### src/rtl/bcd_counter_n.sv
// bcd_counter_n: parametrised N-digit BCD up/down counter for the stopwatch/timer datapath.
//
// Counts in packed BCD between 0 and a configurable terminal value MAX_BCD. It can wrap
// at the terminal, or saturate there. It supports synchronous clear and a validated
// parallel load. Stages cascade through ena_in/ena_out to build longer chains, for
// example hundredths -> seconds -> minutes -> hours.
//
// Parameters:
//   NDIG     number of BCD digits (1..8)
//   MAX_BCD  terminal value in BCD, 4*NDIG bits; every nibble must be <= 9
//   WRAP     1 = wrap at terminal, 0 = saturate at terminal
//
// Ports:
//   clk       in   rising-edge clock
//   rst       in   asynchronous reset, active high
//   clear     in   synchronous clear to zero (highest priority)
//   ena_in    in   count enable / cascade carry-in
//   up_dn     in   direction: 1 = up, 0 = down
//   load      in   synchronous parallel load request
//   load_val  in   BCD load value
//   count     out  current BCD value; digit i at bits [4i+3:4i]
//   tc        out  terminal flag for the current direction (combinational)
//   ena_out   out  cascade carry-out: ena_in & tc & WRAP (combinational)
//   sat       out  saturation flag: tc when WRAP == 0 (combinational)
//   load_err  out  one-cycle registered pulse when a load is rejected
module bcd_counter_n #(
  parameter int unsigned         NDIG    = 2,
  parameter logic [4*NDIG-1:0]   MAX_BCD = 8'h59,
  parameter bit                  WRAP    = 1'b1
) (
  input  logic              clk,
  input  logic              rst,
  input  logic              clear,
  input  logic              ena_in,
  input  logic              up_dn,
  input  logic              load,
  input  logic [4*NDIG-1:0] load_val,
  output logic [4*NDIG-1:0] count,
  output logic              tc,
  output logic              ena_out,
  output logic              sat,
  output logic              load_err
);

  localparam int unsigned W = 4 * NDIG;

  // ---------------------------------------------------------------------------
  // Elaboration-time parameter checks
  // ---------------------------------------------------------------------------
  if (NDIG == 0 || NDIG > 8) begin : g_bad_ndig
    $error("bcd_counter_n: NDIG must be in 1..8");
  end

  for (genvar g = 0; g < NDIG; g++) begin : g_max_chk
    if (MAX_BCD[4*g +: 4] > 4'd9) begin : g_bad_max
      $error("bcd_counter_n: MAX_BCD contains a non-BCD nibble");
    end
  end

  // ---------------------------------------------------------------------------
  // State
  // ---------------------------------------------------------------------------
  logic [W-1:0] count_q, count_d;
  logic         load_err_q, load_err_d;

  // ---------------------------------------------------------------------------
  // Per-digit increment / decrement chains
  // ---------------------------------------------------------------------------
  // all9[i]: every digit below i is 9, so digit i steps on an increment.
  // all0[i]: every digit below i is 0, so digit i steps on a decrement.
  logic [NDIG:0]   all9;
  logic [NDIG:0]   all0;
  logic [W-1:0]    inc_val;
  logic [W-1:0]    dec_val;
  logic [NDIG-1:0] lv_nib_ok;

  assign all9[0] = 1'b1;
  assign all0[0] = 1'b1;

  for (genvar i = 0; i < NDIG; i++) begin : g_digit
    logic [3:0] dig;
    logic [3:0] lv_dig;

    assign dig    = count_q[4*i +: 4];
    assign lv_dig = load_val[4*i +: 4];

    assign all9[i+1] = all9[i] & (dig == 4'd9);
    assign all0[i+1] = all0[i] & (dig == 4'd0);

    assign inc_val[4*i +: 4] = !all9[i]      ? dig :
                               (dig == 4'd9) ? 4'd0 : dig + 4'd1;
    assign dec_val[4*i +: 4] = !all0[i]      ? dig :
                               (dig == 4'd0) ? 4'd9 : dig - 4'd1;

    assign lv_nib_ok[i] = (lv_dig <= 4'd9);
  end

  // ---------------------------------------------------------------------------
  // Terminal detection and load validation
  // ---------------------------------------------------------------------------
  logic at_max;
  logic at_zero;
  logic load_ok;

  assign at_max  = (count_q == MAX_BCD);
  assign at_zero = (count_q == '0);

  // For well-formed BCD an unsigned vector compare orders the same as the decimal value.
  assign load_ok = (&lv_nib_ok) && (load_val <= MAX_BCD);

  // ---------------------------------------------------------------------------
  // Next-state logic: clear > load > ena_in > hold
  // ---------------------------------------------------------------------------
  always_comb begin
    count_d    = count_q;
    load_err_d = 1'b0;

    if (clear) begin
      count_d = '0;
    end else if (load) begin
      if (load_ok) begin
        count_d = load_val;
      end else begin
        load_err_d = 1'b1;
      end
    end else if (ena_in) begin
      if (up_dn) begin
        // Full-vector compare so non-decimal terminals such as 23 wrap correctly.
        if (at_max) begin
          count_d = WRAP ? '0 : MAX_BCD;
        end else begin
          count_d = inc_val;
        end
      end else begin
        if (at_zero) begin
          count_d = WRAP ? MAX_BCD : '0;
        end else begin
          count_d = dec_val;
        end
      end
    end
  end

  // ---------------------------------------------------------------------------
  // State registers
  // ---------------------------------------------------------------------------
  always_ff @(posedge clk or posedge rst) begin
    if (rst) begin
      count_q    <= '0;
      load_err_q <= 1'b0;
    end else begin
      count_q    <= count_d;
      load_err_q <= load_err_d;
    end
  end

  // ---------------------------------------------------------------------------
  // Outputs
  // ---------------------------------------------------------------------------
  assign count    = count_q;
  assign tc       = (up_dn & at_max) | (~up_dn & at_zero);
  assign ena_out  = ena_in & tc & WRAP;
  assign sat      = ~WRAP & tc;
  assign load_err = load_err_q;

endmodule

### config.mk
export PLATFORM = ihp-sg13g2
export DESIGN_NAME = bcd_counter_n
export DESIGN_NICKNAME = d
export VERILOG_FILES = /design/src/rtl/bcd_counter_n.sv
export SDC_FILE = /design/constraint.sdc
export NUM_CORES = 1
export LEC_CHECK = 0
export BUFFER_PORTS_ARGS = -buffer_cell sg13g2_buf_2
export CAP_MARGIN = 20
export CORE_AREA = 18 18 81 84
export CTS_CLUSTER_SIZE = 5
export DETAILED_ROUTE_END_ITERATION = 8
export DIE_AREA = 0 0 99 102
export PLACE_DENSITY = 0.64
export RECOVER_POWER = 25
export SLEW_MARGIN = 20
export SYNTH_ARGS = -nofsm -noshare
export SYNTH_HDL_FRONTEND = slang
export SYNTH_SLANG_ARGS = --single-unit
### constraint.sdc
create_clock -name clk -period 1.05 [get_ports clk]
set_input_delay 0.105 -clock clk [delete_from_list [all_inputs] [get_ports clk]]
set_output_delay 0.105 -clock clk [all_outputs]
set_load 0.005 [all_outputs]
==> results of run 1 <==
cells by family after synthesis:
kind of cell           Yosys count  synth area share (%)
AO/OA/AOI/OAI                   28                  19.8
XOR/XNOR                         6                  5.56
buffers and inverters           16                  11.1
flip-flops                       9                  28.1
multiplexers                     5                  6.02
other                            1                 0.463
AND/OR/NAND/NOR                 50                  28.9
state kept, by name (all words and copies together), names as in the netlist:
register,count
load_err,1
count,8
stage by stage:
step | worst slack (ns) | instance area [µm²] | hold WS (ns) | std cells
floorplan | -0.00238 | 1580 | 0.242 | 115
global placement | 0.0417 | 1840 | 0.310 | 152
detailed placement | -0.0445 | 1840 | 0.314 | 152
CTS | -0.0391 | 2010 | 0.146 | 168
global route | -0.138 | 2050 | 0.135 | 168
finish | -0.0394 | 2050 | 0.150 | 168
how the worst max path moves through the flow:
| stage | start | end | cells past startpoint |
|---|---|---|---|
| final | count[0]$_DFFE_PP0P_ | ena_out | 6 |
| after floorplan | count[3]$_DFFE_PP0P_ | count[4]$_DFFE_PP0P_ | 5 |
| after CTS | count[0]$_DFFE_PP0P_ | ena_out | 6 |
| after detailed placement | load_val[2] | count[7]$_DFFE_PP0P_ | 7 |
| after global routing | count[2]$_DFFE_PP0P_ | ena_out | 5 |
| after global placement | count[0]$_DFFE_PP0P_ | ena_out | 7 |
routing by layer:
metal	vias up	global-route usage, %
Metal1	520	-
Metal2	445	13.2
Metal3	32	8.36
Metal4	2	0
Metal5	-	0
where the power goes:
part           internal (mW)  switching, mW
sequential             0.520         0.0295
clock                 0.0597         0.0777
combinational          0.220          0.210
total                  0.799          0.318
cells in the final DEF, fill, tap and decap left out, types with 2 or more instances in the layout:
cell type and n:
a21oi_1 5, nor3_2 2, nor2b_1 5, mux2_2 2
buf_8 2, o21ai_1 10, nor4_1 2, dfrbpq_1 4
inv_1 7, nor3_1 5, dfrbpq_2 5, and2_1 2
nor4_2 4, a22oi_1 2, nand2b_1 6, or2_1 3
a21o_1 4, xnor2_1 5, nor2_1 7, buf_2 32
buf_1 27, mux2_1 3, a221oi_1 6, nand2_1 8
cell type report:
class | instances | area [µm²]
tie cells | 1 | 7.26
fillers | 257 | 1960
clock buffers | 3 | 27.2
clock inverters | 1 | 5.44
inverters | 6 | 32.7
repair buffers | 59 | 521
flip-flops and latches | 9 | 450
multi-input cells | 89 | 1010
timing repair:
item | 4_1_cts | 5_1_grt
endpoints found under the hold margin | 0 | 0
pin swaps | 12 | 5
setup buffers | 12 | 1
gates resized for setup | 10 | 7
endpoints found under the setup margin | 4 | 9
==> results.sh, run 1 <==
export IMPL_drt_vias_per_instance=5.95
export IMPL_hold_viol_final=0
export IMPL_die_h_um=102
export IMPL_tightest_slew_ns=0.236
export IMPL_cts_root_buffer_cell="buf_2"
export IMPL_grt_pass1_vias=1004
export IMPL_clk_latency_ns=0.16
export IMPL_hpwl_um=2940
export IMPL_yosys_top_cells_count="o21ai_1, dfrbpq_1, nand2_1"
export IMPL_fin_skew_ns=0.00329
export IMPL_gp_congestion=0.509
export IMPL_area_growth_pct=30.8
export IMPL_synthMostInstantiatedCell="o21ai_1"
export IMPL_port_buffers=24
export IMPL_status="complete, but fails checks"
export IMPL_avgRoutedWirePerCell_um=22.0
export IMPL_cts_tree="built"
export IMPL_num_rows=17
export IMPL_crit_family="simple AND/OR/NAND/NOR gates"
export IMPL_synth_ff_latch_count=9
export IMPL_path_clk_slew_ns=0.06
export IMPL_p_total_mw=1.12
export IMPL_crit_path_start_kind="register"
export IMPL_synth_top_cell_by_area="dfrbpq_1"
export IMPL_fin_setup_tns_ns=-0.0976
export IMPL_cp_cell_sequence="buf_1 -> nand2_2 -> nor4_2 -> a21o_1 -> and2_1 -> buf_2"
export IMPL_drive_gt1_share_pct=31.0
export IMPL_power_density_nw_per_um2=545
export IMPL_wirelength_um=3690
export IMPL_ios=26
export IMPL_die_x_um=99
export IMPL_relSlewSlack_pct=90.6
export IMPL_syn_area_um2=1570
export IMPL_peakVddDrop_uv=4570
export IMPL_grt_max_degree=9
export IMPL_period_share_pct=104
export IMPL_tap_cells=0
export IMPL_synth_distinct_cells=31
export IMPL_worstPathRequired_ns=0.94
export IMPL_crit_arrival_ns=0.98
export IMPL_violations="negative setup slack"
export IMPL_rsz0062_at_grt="yes"
export IMPL_htreeDepth=1
export IMPL_wirelength_metal2_um=1900
export IMPL_maxSlewViolCount=0
export IMPL_vias=999
export IMPL_drt_iter0_markers=57
export IMPL_ant_nets=0
export IMPL_yosysSeqAreaShare_pct=28.1
export IMPL_max_cap_viol_count=0
export IMPL_endpoint_kind="output pin"
export IMPL_cp_slowest_cell="dfrbpq_2"
export IMPL_start_util_pct=39.1
export IMPL_first_pass_iters=4
export IMPL_r2r_setup_slack_ns=-0.02
export IMPL_dieArea_um2=10100
export IMPL_fin_ws_ns=-0.0394
export IMPL_final_util_pct=51.1
export IMPL_grt_pass1_wl_um=5960
export IMPL_reg2reg_depth=7
export IMPL_syn_avg_cell_area_um2=13.6
export IMPL_critPathBufInv=2
export IMPL_nets=183
export IMPL_crit_type="reg -> out"
export IMPL_yosys_top_cells_area="dfrbpq_1, o21ai_1, a221oi_1, xnor2_1, nand2_1"
export IMPL_max_freq_ghz=0.918
export IMPL_core_um2=4010
export IMPL_power_leakage_nw=130
export IMPL_hp_class="in -> async"
export IMPL_grt_use_total_pct=5.28
export IMPL_antennaDiodeCount=0
export IMPL_setup_viol=4
export IMPL_drc_errors=0
export IMPL_topRoutingLayerUsed="Metal5"
export IMPL_yosysTopAreaCellShare_pct=28.1
export IMPL_synth_ff_type="dfrbpq_1"
export IMPL_drv_fanout=0
export IMPL_grt_overflow=0
export IMPL_syn_nets=129
export IMPL_slowest_delay_ns=0.22
export IMPL_synth_warnings=1
export IMPL_r2r_start="count[2]$_DFFE_PP0P_"
export IMPL_crit_fanout=6
export IMPL_wl_metal3_um=1700
export IMPL_r2r_end="count[1]$_DFFE_PP0P_"
export IMPL_cts_made_buffers=3
export IMPL_period_needed_ns=1.09
export IMPL_clock_sinks=9
export IMPL_wl_metal4_um=88
export IMPL_antenna_found_initial=0
export IMPL_postCtsHoldBufs=0
export IMPL_syn_inst=115
export IMPL_clockBufferDepth=2
(Power assumes the default switching activity.)
==> run 2: changes to the inputs <==
--- a/config.mk
+++ b/config.mk
@@ -8,6 +8,7 @@
 export BUFFER_PORTS_ARGS = -buffer_cell sg13g2_buf_2
 export CAP_MARGIN = 20
 export CORE_AREA = 18 18 81 84
+export CTS_BUF_LIST = sg13g2_buf_16
 export CTS_CLUSTER_SIZE = 5
 export DETAILED_ROUTE_END_ITERATION = 8
 export DIE_AREA = 0 0 99 102
==> run 2 against run 1 <==
- the flow still finishes with violations (negative setup slack)
- utilization rose by 1.2 points
- combinational power down 6.0%
- sequential power barely moved
- largest cell class unchanged
- largest power group unchanged
==> results.sh, run 2 (synthesis gave the netlist of run 1 again) <==
export IMPL_fin_skew_ns=0.000558
export IMPL_die_h_um=102
export IMPL_rsz0062_at_grt="yes"
export IMPL_final_common_cell="buf_2"
export IMPL_gp_congestion=0.509
export IMPL_largest_reg_flops=8
export IMPL_final_util_pct=52.4
export IMPL_dieArea_um2=10100
export IMPL_grt_use_total_pct=5.02
export IMPL_relSlewSlack_pct=90.5
export IMPL_num_rows=17
export IMPL_antennaDiodeCount=0
export IMPL_drc_errors=0
export IMPL_drv_fanout=0
export IMPL_violations="negative setup slack"
export IMPL_htreeDepth=1
export IMPL_crit_arrival_ns=1.08
export IMPL_p_total_mw=1.50
export IMPL_avgRoutedWirePerCell_um=22.7
export IMPL_grt_pass1_vias=961
export IMPL_cts_tree="built"
export IMPL_final_cell_mix="buf_2, buf_1, o21ai_1"
export IMPL_core_um2=4010
export IMPL_worstPathRequired_ns=1.05
export IMPL_ios=26
export IMPL_hold_viol_final=0
export IMPL_dp_slack_ns=-0.0445
export IMPL_drive_gt1_share_pct=31.5
export IMPL_fin_ws_ns=-0.0279
export IMPL_hp_class="in -> async"
export IMPL_power_density_nw_per_um2=714
export IMPL_clockBufferDepth=2
export IMPL_clk_latency_ns=0.12
export IMPL_grt_max_degree=9
export IMPL_endpoint_kind="register"
export IMPL_power_leakage_nw=129
export IMPL_ant_nets=0
export IMPL_start_util_pct=39.1
export IMPL_clock_sinks=9
export IMPL_cts_made_buffers=3
export IMPL_grt_overflow=0
export IMPL_maxSlewViolCount=0
export IMPL_whs_ns=0.195
export IMPL_path_clk_slew_ns=0.02
export IMPL_crit_type="reg -> reg"
export IMPL_num_fill_cells=253
export IMPL_max_freq_ghz=0.928
export IMPL_period_needed_ns=1.08
export IMPL_wirelength_um=3670
export IMPL_die_x_um=99
export IMPL_crit_path_start_kind="register"
export IMPL_peakVddDrop_uv=1880
export IMPL_max_cap_viol_count=0
export IMPL_tap_cells=0
export IMPL_vias=952
export IMPL_grt_pass1_wl_um=5750
export IMPL_postCtsHoldBufs=0
export IMPL_hpwl_um=2940
export IMPL_drt_vias_per_instance=5.88
export IMPL_crit_fanout=6
export IMPL_tightest_slew_ns=0.237
export IMPL_first_pass_iters=4
export IMPL_port_buffers=24
export IMPL_antenna_found_initial=0
export IMPL_cts_root_buffer_cell="buf_16"
export IMPL_period_share_pct=103
export IMPL_status="complete, but fails checks"
export IMPL_setup_viol=2
export IMPL_nets=177
export IMPL_drt_iter0_markers=53
export IMPL_area_growth_pct=33.9
## run 2: repair_timing
item / 4_1_cts / 5_1_grt
endpoints found under the setup margin: 4 / 9
resized for setup: 6 / 7
hold endpoints to repair: 0 / 0
pin swaps: 7 / 8
setup buffers: 5 / 2
gates cloned: 0 / 0
## run 2: final cells by class
class	count	area [µm²]	area share [%]
Clock buffer	3	136	6.48
Clock inverter	1	5.44	0.259
Inverter	6	32.7	1.56
Multi-Input combinational cell	89	1020	48.5
Sequential cell	9	448	21.3
Tie cell	1	7.26	0.346
Timing Repair Buffer	53	452	21.5
## run 2: power by group
part | total (mW) | switching, mW | internal, mW
sequential | 0.552 | 0.0291 | 0.523
combinational | 0.405 | 0.205 | 0.200
clock | 0.541 | 0.123 | 0.418
## run 2: critical path, cell delays in order (launching register included)
cell	delay, ns
dfrbpq_2	0.19
or2_1	0.10
buf_1	0.09
a21oi_2	0.04
a221oi_1	0.20
buf_4	0.16
mux2_2	0.18
## run 2: path summary, 6_finish.rpt
| check | from | to | slack, ns | cells after the start |
|---|---|---|---|---|
| worst max register to register | count[1]$_DFFE_PP0P_ | count[4]$_DFFE_PP0P_ | -0.03 | 6 |
| worst min-delay path | rst | load_err$_DFF_PP0_ | 0.20 | 2 |
| worst max-delay path | count[1]$_DFFE_PP0P_ | count[4]$_DFFE_PP0P_ | -0.03 | 6 |
| min in group clk | load_val[5] | count[5]$_DFFE_PP0P_ | 0.23 | 3 |
| worst min register to register | count[5]$_DFFE_PP0P_ | count[5]$_DFFE_PP0P_ | 0.48 | 3 |
| max in group asynchronous | rst | count[4]$_DFFE_PP0P_ | 0.55 | 3 |
## run 2: routing by layer
| layer | wire length, µm | vias to the layer above | GRT usage, % |
|---|---|---|---|
| Metal1 | - | 506 | - |
| Metal2 | 1930 | 433 | 12.5 |
| Metal3 | 1690 | 13 | 7.99 |
| Metal4 | 52 | 0 | 0 |
| Metal5 | 0 | - | 0 |
## run 2: metrics by stage
stage | std cells | TNS (ns) | area [µm²]
finish | 162 | -0.0455 | 2100
global route | 162 | -0.463 | 2100
CTS | 160 | -0.00678 | 2040
detailed placement | 152 | -0.0450 | 1840
global placement | 152 | 0 | 1840
floorplan | 115 | -0.00238 | 1580
==> run 3: changes to the inputs <==
--- a/config.mk
+++ b/config.mk
@@ -7,11 +7,11 @@
 export LEC_CHECK = 0
 export BUFFER_PORTS_ARGS = -buffer_cell sg13g2_buf_2
 export CAP_MARGIN = 20
-export CORE_AREA = 18 18 81 84
+export CORE_AREA = 24 24 87 90
 export CTS_BUF_LIST = sg13g2_buf_16
 export CTS_CLUSTER_SIZE = 5
 export DETAILED_ROUTE_END_ITERATION = 8
-export DIE_AREA = 0 0 99 102
+export DIE_AREA = 0 0 111 114
 export PLACE_DENSITY = 0.64
 export RECOVER_POWER = 25
 export SLEW_MARGIN = 20
==> run 3 against run 2 <==
- the flow still finishes with violations (negative setup slack)
- power up 3.4%
- worst hold slack better by 0.036 ns
- flip-flop and latch count unchanged
- largest cell class unchanged
- die area up 25%
==> results.sh, run 3 (synthesis gave the netlist of run 1 again) <==
export IMPL_wirelength_um=4070
export IMPL_start_util_pct=41.2
export IMPL_hpwl_um=3170
export IMPL_ant_nets=0
export IMPL_design_area_um2=2200
export IMPL_clk_latency_ns=0.12
export IMPL_hold_end="count[5]$_DFFE_PP0P_"
export IMPL_period_needed_ns=1.10
export IMPL_r2r_setup_slack_ns=-0.05
export IMPL_r2r_start="count[3]$_DFFE_PP0P_"
export IMPL_grt_overflow=0
export IMPL_largest_reg_flops=8
export IMPL_violations="negative setup slack"
export IMPL_die_h_um=114
export IMPL_fin_skew_ns=0.000218
export IMPL_peakVddDrop_uv=2550
export IMPL_num_rows=16
export IMPL_place_area_um2=1850
export IMPL_die_x_um=111
export IMPL_antenna_found_initial=0
export IMPL_use_metal2_pct=10.3
export IMPL_p_total_mw=1.55
export IMPL_clockBufferDepth=2
export IMPL_grt_metal4_usage_pct=0
export IMPL_max_cap_viol_count=0
export IMPL_metal3_usage_pct=7.25
export IMPL_pwr_share_clk_pct=34.5
export IMPL_rsz0062_at_grt="yes"
export IMPL_hold_viol_final=0
export IMPL_setup_viol=4
export IMPL_max_freq_ghz=0.910
export IMPL_cts_tree="built"
export IMPL_r2r_end="count[7]$_DFFE_PP0P_"
export IMPL_power_internal_mw=1.18
export IMPL_vias=1040
export IMPL_drv_fanout=0
export IMPL_whs_path_depth=3
export IMPL_power_leakage_nw=116
export IMPL_period_share_pct=105
export IMPL_grt_busiest_layer="Metal2"
export IMPL_crit_type="reg -> reg"
export IMPL_crit_path_start_kind="register"
export IMPL_status="complete, but fails checks"
export IMPL_first_pass_iters=4
export IMPL_relSlewSlack_pct=90.8
export IMPL_min_from="load_val[5]"
export IMPL_crit_family="simple AND/OR/NAND/NOR gates"
export IMPL_nets=182
export IMPL_cts_root_buffer_cell="buf_16"
export IMPL_drt_vias_per_instance=6.23
export IMPL_gp_congestion=0.509
export IMPL_dieArea_um2=12700
export IMPL_tap_cells=0
export IMPL_grt_pass1_vias=966
export IMPL_area_growth_pct=40.2
export IMPL_drt_iter0_markers=79
export IMPL_power_density_nw_per_um2=705
export IMPL_crit_arrival_ns=1.10
export IMPL_swShare_pct=23.6
export IMPL_slowest_delay_ns=0.21
export IMPL_worstPathRequired_ns=1.05
export IMPL_endpoint_kind="register"
export IMPL_clock_sinks=9
export IMPL_crit_fanout=7
export IMPL_grt_pass1_wl_um=6030
export IMPL_reg2reg_depth=7
export IMPL_tightest_slew_ns=0.231
export IMPL_hp_class="in -> reg"
export IMPL_avgRoutedWirePerCell_um=24.4
export IMPL_critPathBufInv=2
export IMPL_final_common_cell="buf_2"
export IMPL_core_um2=3800
export IMPL_grt_max_degree=9
export IMPL_final_cell_mix="buf_2, buf_1, o21ai_1"
export IMPL_antennaDiodeCount=0
export IMPL_p_seq_share_pct=36.3
export IMPL_p_switching_mw=0.365
export IMPL_cts_made_buffers=3
export IMPL_grt_use_total_pct=4.29
export IMPL_htreeDepth=1
export IMPL_port_buffers=24
export IMPL_maxSlewViolCount=0
export IMPL_final_util_pct=57.8
export IMPL_path_clk_slew_ns=0.02
export IMPL_drive_gt1_share_pct=35.3
export IMPL_cp_slowest_cell="dfrbpq_2"
export IMPL_drc_errors=0
export IMPL_comb_power_share_pct=29.3
export IMPL_fin_ws_ns=-0.0485
export IMPL_cp_cell_sequence="buf_2 -> or3_2 -> a21oi_2 -> a221oi_1 -> buf_4 -> nor3_1 -> a21o_1"
export IMPL_ios=26
## run 3: power by group through the flow
| stage | Clock, mW | Sequential [mW] | Combinational, mW |
|---|---|---|---|
| final | 0.534 | 0.562 | 0.454 |
| after global routing | 0.552 | 0.568 | 0.490 |
| after CTS | 0.537 | 0.557 | 0.392 |
| after detailed placement | 0 | 0.554 | 0.369 |
| after global placement | 0 | 0.552 | 0.358 |
| after floorplan | 0 | 0.546 | 0.263 |
## run 3: area by class of cell
cell class | instances | area (µm²)
fill | 219 | 1610
multi-input combinational | 89 | 1010
timing repair buffer | 58 | 559
sequential | 9 | 452
clock buffer | 3 | 136
inverter | 6 | 32.7
tie | 1 | 7.26
clock inverter | 1 | 5.44
## run 3: repair_timing
action | 4_1_cts | 5_1_grt
setup buffers | 3 | 7
gates resized for setup | 7 | 16
pin swaps | 2 | 14
endpoints found under the setup margin | 4 | 7
hold buffers | 0 | 0
## run 3: worst max-delay path by stage
stage / start / endpoint / slack [ns] / depth (start not counted)
after floorplan: count[3]$_DFFE_PP0P_ / count[4]$_DFFE_PP0P_ / -0.002 / 5
after global placement: count[1]$_DFFE_PP0P_ / count[2]$_DFFE_PP0P_ / -0.07 / 7
after detailed placement: count[0]$_DFFE_PP0P_ / count[2]$_DFFE_PP0P_ / -0.06 / 7
after CTS: count[5]$_DFFE_PP0P_ / ena_out / -0.01 / 5
after global routing: count[0]$_DFFE_PP0P_ / count[5]$_DFFE_PP0P_ / -0.08 / 7
final: count[3]$_DFFE_PP0P_ / count[7]$_DFFE_PP0P_ / -0.05 / 7
## run 3: metrics by stage
step                hold slack (ns)  setup slack (ns)  TNS [ns]  cells
global route                  0.252           -0.0792    -0.406    167
detailed placement            0.328           -0.0582   -0.0935    153
floorplan                     0.242          -0.00238  -0.00238    115
finish                        0.231           -0.0485    -0.109    167
global placement              0.334           -0.0666   -0.0666    153
CTS                           0.225           -0.0128   -0.0128    160
## run 3: per-layer routing
| metal | vias to the layer above | routed length, µm |
|---|---|---|
| Metal3 | 34 | 1970 |
| Metal4 | 0 | 139 |
| Metal1 | 514 | - |
| Metal2 | 492 | 1960 |
| Metal5 | - | 0 |
## run 3: worst register-to-register path, stage by stage (launching register included)
cell and delay [ns]:
dfrbpq_2 0.21, buf_2 0.10, or3_2 0.17, a21oi_2 0.08, a221oi_1 0.09, buf_4 0.12, nor3_1 0.11, a21o_1 0.09
